File: src/rtl/seq_detect_pkg.sv
// Shared constants and helpers for the parameterised serial pattern detector.
package seq_detect_pkg;

    localparam int unsigned PAT_W_MIN = 2;
    localparam int unsigned PAT_W_MAX = 16;
    localparam logic [4:0]  PAT_RST_DEFAULT = 5'b10011;

    // Width needed to count 0..pat_w inclusive.
    function automatic int unsigned fill_width(input int unsigned pat_w);
        return $clog2(pat_w + 1);
    endfunction

endpackage

File: src/rtl/seq_match_cnt.sv
// Saturating match counter; a hit on the same edge as a clear leaves the count at 1.
module seq_match_cnt #(
    parameter int unsigned CNT_W = 8
) (
    input  logic             clk,
    input  logic             rst,
    input  logic             hit,
    input  logic             clr,
    output logic [CNT_W-1:0] count
);

    always_ff @(posedge clk or negedge rst) begin
        if (!rst) begin
            count <= '0;
        end else if (hit) begin
            if (clr) begin
                count <= CNT_W'(1);
            end else if (count != '1) begin
                count <= count + 1'b1;
            end
        end else if (clr) begin
            count <= '0;
        end
    end

endmodule

File: src/rtl/seq_detect_param.sv
// Serial pattern detector with loadable pattern and optional overlap.
// Match counter is built only when SEQ_DETECT_CNT_EN is defined.
module seq_detect_param
    import seq_detect_pkg::*;
#(
    parameter int unsigned      PAT_W   = 5,
    parameter logic [PAT_W-1:0] PAT_RST = PAT_RST_DEFAULT,
    parameter bit               OVERLAP = 1'b1,
    parameter int unsigned      CNT_W   = 8
) (
    input  logic             clk,
    input  logic             rst,
    input  logic             in_valid,
    input  logic             inp,
    input  logic             pat_load,
    input  logic [PAT_W-1:0] pat_in,
    input  logic             cnt_clr,
    output logic             outp,
    output logic [PAT_W-1:0] stack,
    output logic             primed,
    output logic [CNT_W-1:0] match_cnt
);

    localparam int unsigned      FILL_W    = fill_width(PAT_W);
    localparam logic [FILL_W-1:0] FILL_FULL = FILL_W'(PAT_W);

    logic [PAT_W-1:0]  pattern;
    logic [PAT_W-1:0]  stack_next;
    logic [FILL_W-1:0] fill;
    logic [FILL_W-1:0] fill_next;
    logic              match;

    // A load on the same edge suppresses both the shift and any match.
    always_comb begin
        stack_next = {stack[PAT_W-2:0], inp};
        fill_next  = (fill == FILL_FULL) ? fill : fill + 1'b1;
        match      = in_valid && !pat_load && (fill_next == FILL_FULL) && (stack_next == pattern);
    end

    always_ff @(posedge clk or negedge rst) begin
        if (!rst) begin
            stack   <= '0;
            fill    <= '0;
            pattern <= PAT_RST;
            outp    <= 1'b0;
        end else begin
            outp <= match;
            if (pat_load) begin
                pattern <= pat_in;
                fill    <= '0;
            end else if (in_valid) begin
                stack <= stack_next;
                fill  <= (match && !OVERLAP) ? '0 : fill_next;
            end
        end
    end

    assign primed = (fill == FILL_FULL);

`ifdef SEQ_DETECT_CNT_EN
    seq_match_cnt #(
        .CNT_W(CNT_W)
    ) u_cnt (
        .clk  (clk),
        .rst  (rst),
        .hit  (match),
        .clr  (cnt_clr),
        .count(match_cnt)
    );
`else
    logic cnt_clr_unused;
    assign cnt_clr_unused = cnt_clr;
    assign match_cnt      = '0;
`endif

endmodule

File: config.mk
export PLATFORM = ihp-sg13g2
export DESIGN_NAME = seq_detect_param
export DESIGN_NICKNAME = d
export VERILOG_FILES = /design/src/rtl/seq_detect_pkg.sv /design/src/rtl/seq_match_cnt.sv /design/src/rtl/seq_detect_param.sv
export SDC_FILE = /design/constraint.sdc
export NUM_CORES = 1
export LEC_CHECK = 0
export ABC_CLOCK_PERIOD_IN_PS = 800
export BUFFER_PORTS_ARGS = -buffer_cell sg13g2_buf_2
export CAP_MARGIN = 20
export CORE_AREA = 18 18 81 84
export CTS_BUF_LIST = sg13g2_buf_4
export CTS_CLUSTER_DIAMETER = 150
export DETAILED_ROUTE_END_ITERATION = 7
export DIE_AREA = 0 0 99 102
export SYNTH_ARGS = -nofsm -noshare
export SYNTH_HDL_FRONTEND = slang
export SYNTH_SLANG_ARGS = --single-unit
File: constraint.sdc
create_clock -name clk -period 0.8 [get_ports clk]
set_clock_uncertainty 0.05 [all_clocks]
set_input_delay 0.16 -clock clk [delete_from_list [all_inputs] [get_ports clk]]
set_output_delay 0.16 -clock clk [all_outputs]
set_load 0.005 [all_outputs]
Word-level counts from Yosys, hierarchy flattened
Index checks and enable logic that the tools add are counted.
Widths: inputs -> output; s select.

word-level totals
  word-level logic and storage cells = 18
  register bits after elaboration = 14
  input port bits = 11
  output and inout port bits = 15

operators by class
  $add $sub $neg = 1
  bitwise gates (word level) = 1
  multiplexer cells = 3
  eq/ne operators = 3
  reduce and logical (&&, ||, !) cells = 6

operator list
  kind                 number
  $mux 3               3
  $eq 3x3->1 const B   2
  $eq 5x5->1           1
  $add 3x1->3 const B  1
  $logic_and 1x1->1    3
  $reduce_and 2->1     1
  $reduce_bool 2->1    1
  $logic_not 1->1      1
  $not 1->1            1

Logic depth before layout (Yosys ltp)
Gate-level depths: netlist of the first run.

  depth in word-level cells = 5
  mapped depth = 3
  depth with buffers taken out = 3

Worst setup path before layout of the first run
OpenSTA, ideal clock, no wires.

  path type = reg2reg
  start point = register stack[1]
  end point = register outp
  data required time = 630 ps
  period minus slack after synthesis = 744 ps
  data arrival time = 574 ps
  setup slack = 56 ps
  buffers on the path = 0
  stages on the path, launching flop included = 4
  setup time = 120 ps
  path through = dfrbpq_1 xor2_1 nor4_1 and4_1

between the ends
  cells in the longest elaborated chain, start to end = 2

ends and longest elaborated chain
  item                    line                    text
  from (decl)             seq_detect_param.sv:19  output logic [PAT_W-1:0] stack,
  from (signal assigned)  seq_detect_param.sv:52  stack <= stack_next;
  $eq 5x5->1              seq_detect_param.sv:37  match = in_valid && !pat_load && (fill_next == FILL_FULL) && (stack_next == pattern);
  $logic_and 1x1->1       seq_detect_param.sv:37
  net match               seq_detect_param.sv:31  logic match;
  to (signal assigned)    seq_detect_param.sv:47  outp <= match;
  to (decl)               seq_detect_param.sv:18  output logic outp,

The timed path passes the listed nets, and every way through them passes these cells.
A chain may end at the register's enable or synchronous reset.

Worst setup path after layout of the first run
  start point = register fill[2]
  end point = output port primed

between the ends
  cells in the longest elaborated chain, start to end = 1

ends and longest elaborated chain
  item                    line                    text
  from (decl)             seq_detect_param.sv:29  logic [FILL_W-1:0] fill;
  from (signal assigned)  seq_detect_param.sv:53  fill <= (match && !OVERLAP) ? '0 : fill_next;
  $eq 3x3->1              seq_detect_param.sv:58  assign primed = (fill == FILL_FULL);
  to (decl)               seq_detect_param.sv:20  output logic primed,

No other way between the ends.

==> impl_metrics.ini, run 1 <==
[timing]
setup_slack_ps = -43.1
drv_fanout = 0
period_needed_ps = 843
relSlewSlack = 0.950
rsz0062_at_grt = yes
tightestPinTransition_ps = 125
maxSlewViolCount = 0
finalSetupViolCount = 1
hold_viol = 0
min_period_over_period = 1.05
max_freq_mhz = 1190
whs_ps = 58.5

[cts]
cts_htree_levels = 1
numCtsBuffers = 3
clk_path_buf_depth = 2
cts_sinks = 14
clkTransAtPathRegs_ps = 50
tritoncts = done
clock_latency_ps = 180
root_buffer = buf_4
holdBufCountCts = 0

[critical_path]
critPathArrivalTime_ps = 630
critPathLaunch = fill[2]
cp-start-kind = flip-flop
worstSetupPathType = reg2out
cp.required_ps = 590
ff2ff_path_depth = 3
worstSetupEndpointType = output port
critPathMaxFanout = 2
rr_startpoint = stack[0]

[power_and_ir_drop]
power_uw = 1670
p_per_area_nw_per_um2 = 1150
p_leak_uw = 0.167
irDropWorstVdd_v = 0.00391

[floorplanning]
start_util = 0.291
rows = 17
die_h_um = 102
core_um2 = 4010
die_area_um2 = 10100
ios = 26
nWellTaps = 0
fp.dieW_um = 99

[route]
drt_pass1_iterations = 2
drt-initial-drc-count = 27
ant_nets = 0
avgRoutedWirePerCell_um = 23.8
wl_mm = 2.00
vias = 435
viasPerCell = 5.18
drcViolationCount = 0

[placement]
port_buffers = 16
dp.cells = 79
hpwl_mm = 1.60
dp_slack_ps = -19.5
gp_congestion = 0.497

[yosys]
syn_area_um2 = 1170
ys_seq_area_frac = 0.587
ys_ff_latch = 14
yosys_warnings = 1
ys_types = 20
avgSynthCellArea_um2 = 20.1
netlist_instances = 58

[finish]
regArea_um2 = 695
n_antenna_cell = 0
syn2layout_area_growth_pct = 24.2
layoutNonFillerInstCount = 84
drive_gt1_frac = 0.393
post-route-util = 0.362
multiInputGateArea_um2 = 423
nFillCells = 259
final_nets = 97

[outcome]
outcome = finished, violations left
violations = negative setup slack

[grt]
grt_pass1_vias = 490
grt_max_degree = 9
grt.overflow.total = 0
grt_pass1_wl_mm = 3.12
grt_usage = 0.0304
grt_antenna_before_repair = 0

[flow_run]
drv_cap = 0

[hold_path]
min_path_cells = 2
min_path_type = in2reg
min-delay-start = pat_in[1]
kinds of logic after synthesis:
family | Yosys count | synth area share
AND/OR/NAND/NOR | 17 | 0.132
flip-flops | 14 | 0.587
buffers and inverters | 9 | 0.0575
multiplexers | 7 | 0.112
XOR/XNOR | 6 | 0.0745
AO/OA/AOI/OAI | 4 | 0.0311
other | 1 | 0.00621
through the flow:
step | TNS [ps] | area (um^2)
3_5_place_dp | -19.5 | 1370
4_1_cts | -42.7 | 1440
2_1_floorplan | 0 | 1220
5_1_grt | -110 | 1450
3_3_place_gp | -16.1 | 1370
6_report | -43.1 | 1450
sequential cells by signal, indices dropped and copies added (netlist names):
register and count:
pattern 5, stack 5, fill 3, outp 1
final timing paths:
| kind | end | slack (ps) |
|---|---|---|
| worst max register to register | outp | 10 |
| worst max-delay path | primed | -40 |
| min in group asynchronous | pattern[3] | 180 |
| worst min register to register | pattern[1] | 260 |
| worst min-delay path | pattern[1] | 60 |
| max in group asynchronous | stack[2] | 400 |
routing by layer:
metal   vias up  wire [um]  GRT usage  part of all wire
Metal2      195       1110     0.0795              0.55
Metal1      240          -          -                 -
Metal4        0          0          0                 0
Metal5        -          0          0                 0
Metal3        0        890     0.0453              0.44
worst max-delay path, stage by stage, from the launching register on:
cell and delay, ps:
dfrbpq_2 190, nor2b_2 110, and2_1 90, buf_2 70
cell type report:
type | count | area share
clock buffer | 3 | 0.0300
multi-input combinational | 34 | 0.291
sequential | 14 | 0.479
tie | 8 | 0.0400
timing repair buffer | 25 | 0.160
Yosys cell counts:
cell type / number / area (um^2)
nor2b_2: 1 / 12.7
dfrbpq_1: 14 / 686
nand2b_1: 1 / 9.07
buf_2: 1 / 9.07
nor3_1: 1 / 9.07
nand3_1: 1 / 9.07
mux2_1: 5 / 90.7
nand2_1: 2 / 14.5
tielo: 1 / 7.26
and4_1: 1 / 14.5
mux2_2: 2 / 39.9
nor4_1: 1 / 10.9
xnor2_1: 2 / 29.0
buf_1: 8 / 58.1
xor2_1: 4 / 58.1
nor2_1: 6 / 43.5
and2_1: 1 / 9.07
nor2b_1: 1 / 9.07
a21oi_1: 4 / 36.3
or3_1: 1 / 12.7
report_power, final:
part | switching, uW | internal (uW)
Clock | 132 | 138
Sequential | 48.1 | 1080
Combinational | 108 | 164
placed cells by master (no fill, tap or decap), drive strengths merged, types with 2 or more instances in the layout:
cell type	synthesis	final
nor2	6	6
xnor2	2	2
mux2	7	7
nand2	2	2
dfrbpq	14	14
buf	9	28
xor2	4	4
nor2b	2	2
a21oi	4	4
tielo	1	8
timing repair:
| item | in CTS | in global routing |
|---|---|---|
| setup buffers | 2 | 0 |
| pin swaps | 0 | 2 |
| resized for setup | 3 | 6 |
| setup endpoints to repair | 2 | 4 |
Power figures use the tool's default switching activity.
==> inputs of run 2 (changes only) <==
--- a/config.mk
+++ b/config.mk
@@ -8,11 +8,15 @@
 export ABC_CLOCK_PERIOD_IN_PS = 800
 export BUFFER_PORTS_ARGS = -buffer_cell sg13g2_buf_2
 export CAP_MARGIN = 20
+export CELL_PAD_IN_SITES_DETAIL_PLACEMENT = 1
+export CELL_PAD_IN_SITES_GLOBAL_PLACEMENT = 2
 export CORE_AREA = 18 18 81 84
 export CTS_BUF_LIST = sg13g2_buf_4
 export CTS_CLUSTER_DIAMETER = 150
 export DETAILED_ROUTE_END_ITERATION = 7
 export DIE_AREA = 0 0 99 102
+export PLACE_DENSITY_LB_ADDON = 0.1
+export SLEW_MARGIN = 30
 export SYNTH_ARGS = -nofsm -noshare
 export SYNTH_HDL_FRONTEND = slang
 export SYNTH_SLANG_ARGS = --single-unit
==> run 2 against run 1 <==
Against the previous run: cell count is 1.2% higher; the run still ends with negative setup slack unresolved; design area is 1.6% higher; largest cell class unchanged; non-clock buffer count rose by 1; register-to-register slack better by 30 ps; sequential share of layout area decreased by 0.89 points; sequential power is essentially flat; setup slack gained 9.4 ps.
==> impl_metrics.ini, run 2 (synthesized netlist as in run 1, its figures left out) <==
[critical_path]
critPathArrivalTime_ps = 620
cp.required_ps = 590
worstSetupEndpointType = output port
cp-start-kind = flip-flop
worstSetupPathType = reg2out
reg2reg_slack_ps = 40
critPathMaxFanout = 2

[grt]
busiest_layer = Metal2
grt_usage = 0.0300
grt_pass1_wl_mm = 3.29
grt.overflow.total = 0
use_metal2 = 0.0663
grtUsagemetal4 = 0
use_metal3 = 0.0546
grt_pass1_vias = 506
grt_antenna_before_repair = 0
grt_max_degree = 9

[floorplanning]
fp.dieW_um = 99
core_um2 = 4010
start_util = 0.291
nWellTaps = 0
die_h_um = 102
rows = 17
ios = 26
die_area_um2 = 10100

[flow_run]
drv_cap = 0

[timing]
setup_slack_ps = -33.8
min_period_over_period = 1.04
finalSetupViolCount = 1
whs_ps = 61.0
period_needed_ps = 834
relSlewSlack = 0.950
hold_viol = 0
max_freq_mhz = 1200
rsz0062_at_grt = yes
drv_fanout = 0
tightestPinTransition_ps = 126
tns_ps = -33.8
maxSlewViolCount = 0

[route]
viasPerCell = 4.92
ant_nets = 0
vias = 418
drt-initial-drc-count = 12
drt_pass1_iterations = 2
drcViolationCount = 0
wl_mm = 2.13
avgRoutedWirePerCell_um = 25.0

[power_and_ir_drop]
power_uw = 1680
p_leak_uw = 0.158
p_per_area_nw_per_um2 = 1140
irDropWorstVdd_v = 0.00238

[finish]
final_cell_mix = buf_2 (21), dfrbpq_1 (10), tielo (8)
syn2layout_area_growth_pct = 26.2
regArea_um2 = 693
final_nets = 98
layout_commonest_cell = buf_2
nFillCells = 287
drive_gt1_frac = 0.424
multiInputGateArea_um2 = 430
n_antenna_cell = 0
top_regs = pattern (5), stack (5), fill (3)

[cts]
clk_path_buf_depth = 2
root_buffer = buf_4
cts_sinks = 14
clkTransAtPathRegs_ps = 50
tritoncts = done
numCtsBuffers = 3
holdBufCountCts = 0
cts_htree_levels = 1
clock_latency_ps = 170

[outcome]
violations = negative setup slack
outcome = finished, violations left

[hold_path]
min_path_type = in2reg

[placement]
port_buffers = 16
hpwl_mm = 1.72
gp_congestion = 0.470
## run 2: cell types whose count changed in the layout (fill, tap and decap cells not counted)
cell and delta:
buf_1 -2, dfrbpq_1 +1, nor3_1 -1, buf_2 +2
buf_4 +1, nor3_2 +1, dfrbpq_2 -1
## run 2: what timing repair did
action	4_1_cts	5_1_grt
gates resized for setup	2	9
setup endpoints to repair	2	5
pin swaps	0	1
setup buffers	1	1
## run 2: final timing paths
path | start | to | cells after the start
setup reg to reg | pattern[1] | outp | 3
min in group asynchronous | rst | pattern[2] | 1
hold / removal | pat_in[4] | pattern[4] | 2
setup / recovery | fill[2] | primed | 3
hold reg to reg | stack[4] | stack[4] | 1
max in group asynchronous | rst | stack[2] | 2
## run 2: power breakdown
part / switching [uW] / internal (uW)
Clock: 137 / 138
Combinational: 107 / 168
Sequential: 48.1 / 1080
## run 2: stage by stage
step / setup slack (ps) / utilization / std cells / area [um^2]
final: -33.8 / 0.368 / 85 / 1480
after global routing: -77.5 / 0.368 / 85 / 1480
after CTS: -44.0 / 0.361 / 84 / 1450
after detailed placement: -15.4 / 0.344 / 80 / 1380
after global placement: -7.41 / 0.344 / 80 / 1380
after floorplan: 56.0 / - / 65 / 1220
## run 2: worst max-delay path: stages (launching register included)
cell	delay, ps
dfrbpq_1	190
nor2b_2	100
and2_1	90
buf_2	70
## run 2: final cells by class
class / count / share of cell area
multi-input cells: 34 / 0.292
tie cells: 8 / 0.0394
clock buffers: 3 / 0.0295
repair buffers: 26 / 0.170
flip-flops and latches: 14 / 0.470
## run 2: layer usage
layer	wire (um)	vias up	share of wire
Metal5	0	-	0
Metal4	0	0	0
Metal3	1000	0	0.47
Metal2	1130	175	0.53
Metal1	-	243	-
==> inputs of run 3 (changes only) <==
--- a/config.mk
+++ b/config.mk
@@ -15,7 +15,7 @@
 export CTS_CLUSTER_DIAMETER = 150
 export DETAILED_ROUTE_END_ITERATION = 7
 export DIE_AREA = 0 0 99 102
-export PLACE_DENSITY_LB_ADDON = 0.1
+export PLACE_DENSITY = 0.77
 export SLEW_MARGIN = 30
 export SYNTH_ARGS = -nofsm -noshare
 export SYNTH_HDL_FRONTEND = slang
==> run 3 against run 2 <==
Against the previous run: the flow still finishes with violations (negative setup slack); setup slack got worse by 0.85 ps; wire length decreased by 0.94%; die area unchanged; count of clock-buffer cells in the layout unchanged; sequential share of layout area increased by 0.17 points; largest power group unchanged; non-clock buffer count unchanged; register-to-register slack got worse by 20 ps; combinational power about the same; critical path depth unchanged; sequential power about the same.
==> impl_metrics.ini, run 3 (synthesized netlist as in run 1, its figures left out) <==
[grt]
grt_antenna_before_repair = 0
grt_pass1_vias = 515
grt_pass1_wl_mm = 3.30
grt_max_degree = 9
grt_usage = 0.0315
grt.overflow.total = 0

[power_and_ir_drop]
p_switching_uw = 288
irDropWorstVdd_v = 0.00529
p_comb_frac = 0.164
netSwitchingFraction = 0.172
p_per_area_nw_per_um2 = 1140
power_frac_clock = 0.159
p_int_uw = 1390
p_leak_uw = 0.160
sequentialPowerShare = 0.677

[cts]
cts_htree_levels = 1
numCtsBuffers = 3
clk_path_buf_depth = 2
cts_sinks = 14
clkTransAtPathRegs_ps = 40
tritoncts = done
holdBufCountCts = 0
clock_latency_ps = 170
root_buffer = buf_4

[timing]
min_period_over_period = 1.04
max_freq_mhz = 1200
maxSlewViolCount = 0
tns_ps = -34.6
rsz0062_at_grt = yes
hold_viol = 0
finalSetupViolCount = 1
relSlewSlack = 0.952
tightestPinTransition_ps = 120
setup_slack_ps = -34.6
period_needed_ps = 835
drv_fanout = 0

[floorplanning]
die_h_um = 102
ios = 26
rows = 17
start_util = 0.291
core_um2 = 4010
die_area_um2 = 10100
fp.dieW_um = 99
nWellTaps = 0

[placement]
dp.cells = 80
hpwl_mm = 1.75
dp_slack_ps = -40.0
gp_congestion = 0.527
port_buffers = 16

[critical_path]
critPathArrivalTime_ps = 620
cp-start-kind = flip-flop
critPathMaxFanout = 2
cpMaxStageDelayCell = dfrbpq_2
cp.required_ps = 590
worstSetupEndpointType = output port
slowest_delay_ps = 190
worstSetupPathType = reg2out
crit_chain = nor2b_2 -> and2_1 -> buf_2

[route]
drt-metal2-wl_um = 925
ant_nets = 0
top_layer = Metal4
viasPerCell = 5.29
wl_metal4_um = 50
vias = 450
drt-initial-drc-count = 13
avgRoutedWirePerCell_um = 24.8
wl_metal3_mm = 1.13
drcViolationCount = 0
wl_mm = 2.11
drt_pass1_iterations = 4

[hold_path]
min_path_type = in2reg

[finish]
nFillCells = 288
multiInputGateArea_um2 = 423
drive_gt1_frac = 0.388
n_antenna_cell = 0
final_cell_mix = buf_2 (18), dfrbpq_1 (10), tielo (8)
layoutNonFillerInstCount = 85
syn2layout_area_growth_pct = 25.8
top_regs = pattern (5), stack (5), fill (3)
final_nets = 98
regArea_um2 = 693
layout_commonest_cell = buf_2

[outcome]
violations = negative setup slack
outcome = finished, violations left

[flow_run]
drv_cap = 0
## run 3: critical path: cells and delay by family (launching register included)
kind | cells | cell delay [ps]
flops | 1 | 190
simple gates | 2 | 190
buf+inv | 1 | 70
## run 3: worst paths after layout
check	from	end	slack (ps)	cells past startpoint
hold reg to reg	pattern[4]	pattern[4]	270	2
min in group asynchronous	rst	fill[2]	190	1
setup reg to reg	pattern[0]	outp	20	3
hold / removal	pat_in[4]	pattern[4]	70	2
setup / recovery	fill[2]	primed	-30	3
max in group asynchronous	rst	pattern[2]	400	2
## run 3: area by class of cell
class / instances / area share
sequential: 14 / 0.472
multi-input combinational: 34 / 0.288
timing repair buffer: 26 / 0.172
tie: 8 / 0.0395
clock buffer: 3 / 0.0296
## run 3: repair_timing
item | in CTS | in global routing
setup buffers | 2 | 0
pin swaps | 0 | 3
setup endpoints to repair | 2 | 5
gates resized for setup | 3 | 5
## run 3: through the flow
stage	cell area, um^2	util	total power, uW	hold slack, ps
2_1_floorplan	1220	-	1260	182
3_3_place_gp	1390	0.346	1390	245
3_5_place_dp	1390	0.346	1410	248
4_1_cts	1460	0.364	1690	62.9
5_1_grt	1470	0.367	1760	60.2
6_report	1470	0.367	1670	66.5
## run 3: layer usage
layer | vias to the layer above | track usage
Metal5 | - | 0
Metal3 | 5 | 0.0550
Metal1 | 245 | -
Metal4 | 0 | 0
Metal2 | 200 | 0.0724
## run 3: power groups by stage
stage | registers, uW | logic [uW] | clock network, uW
floorplan | 1140 | 125 | 0
global placement | 1130 | 259 | 0
detailed placement | 1140 | 267 | 0
CTS | 1130 | 278 | 279
global route | 1140 | 310 | 301
finish | 1130 | 275 | 265
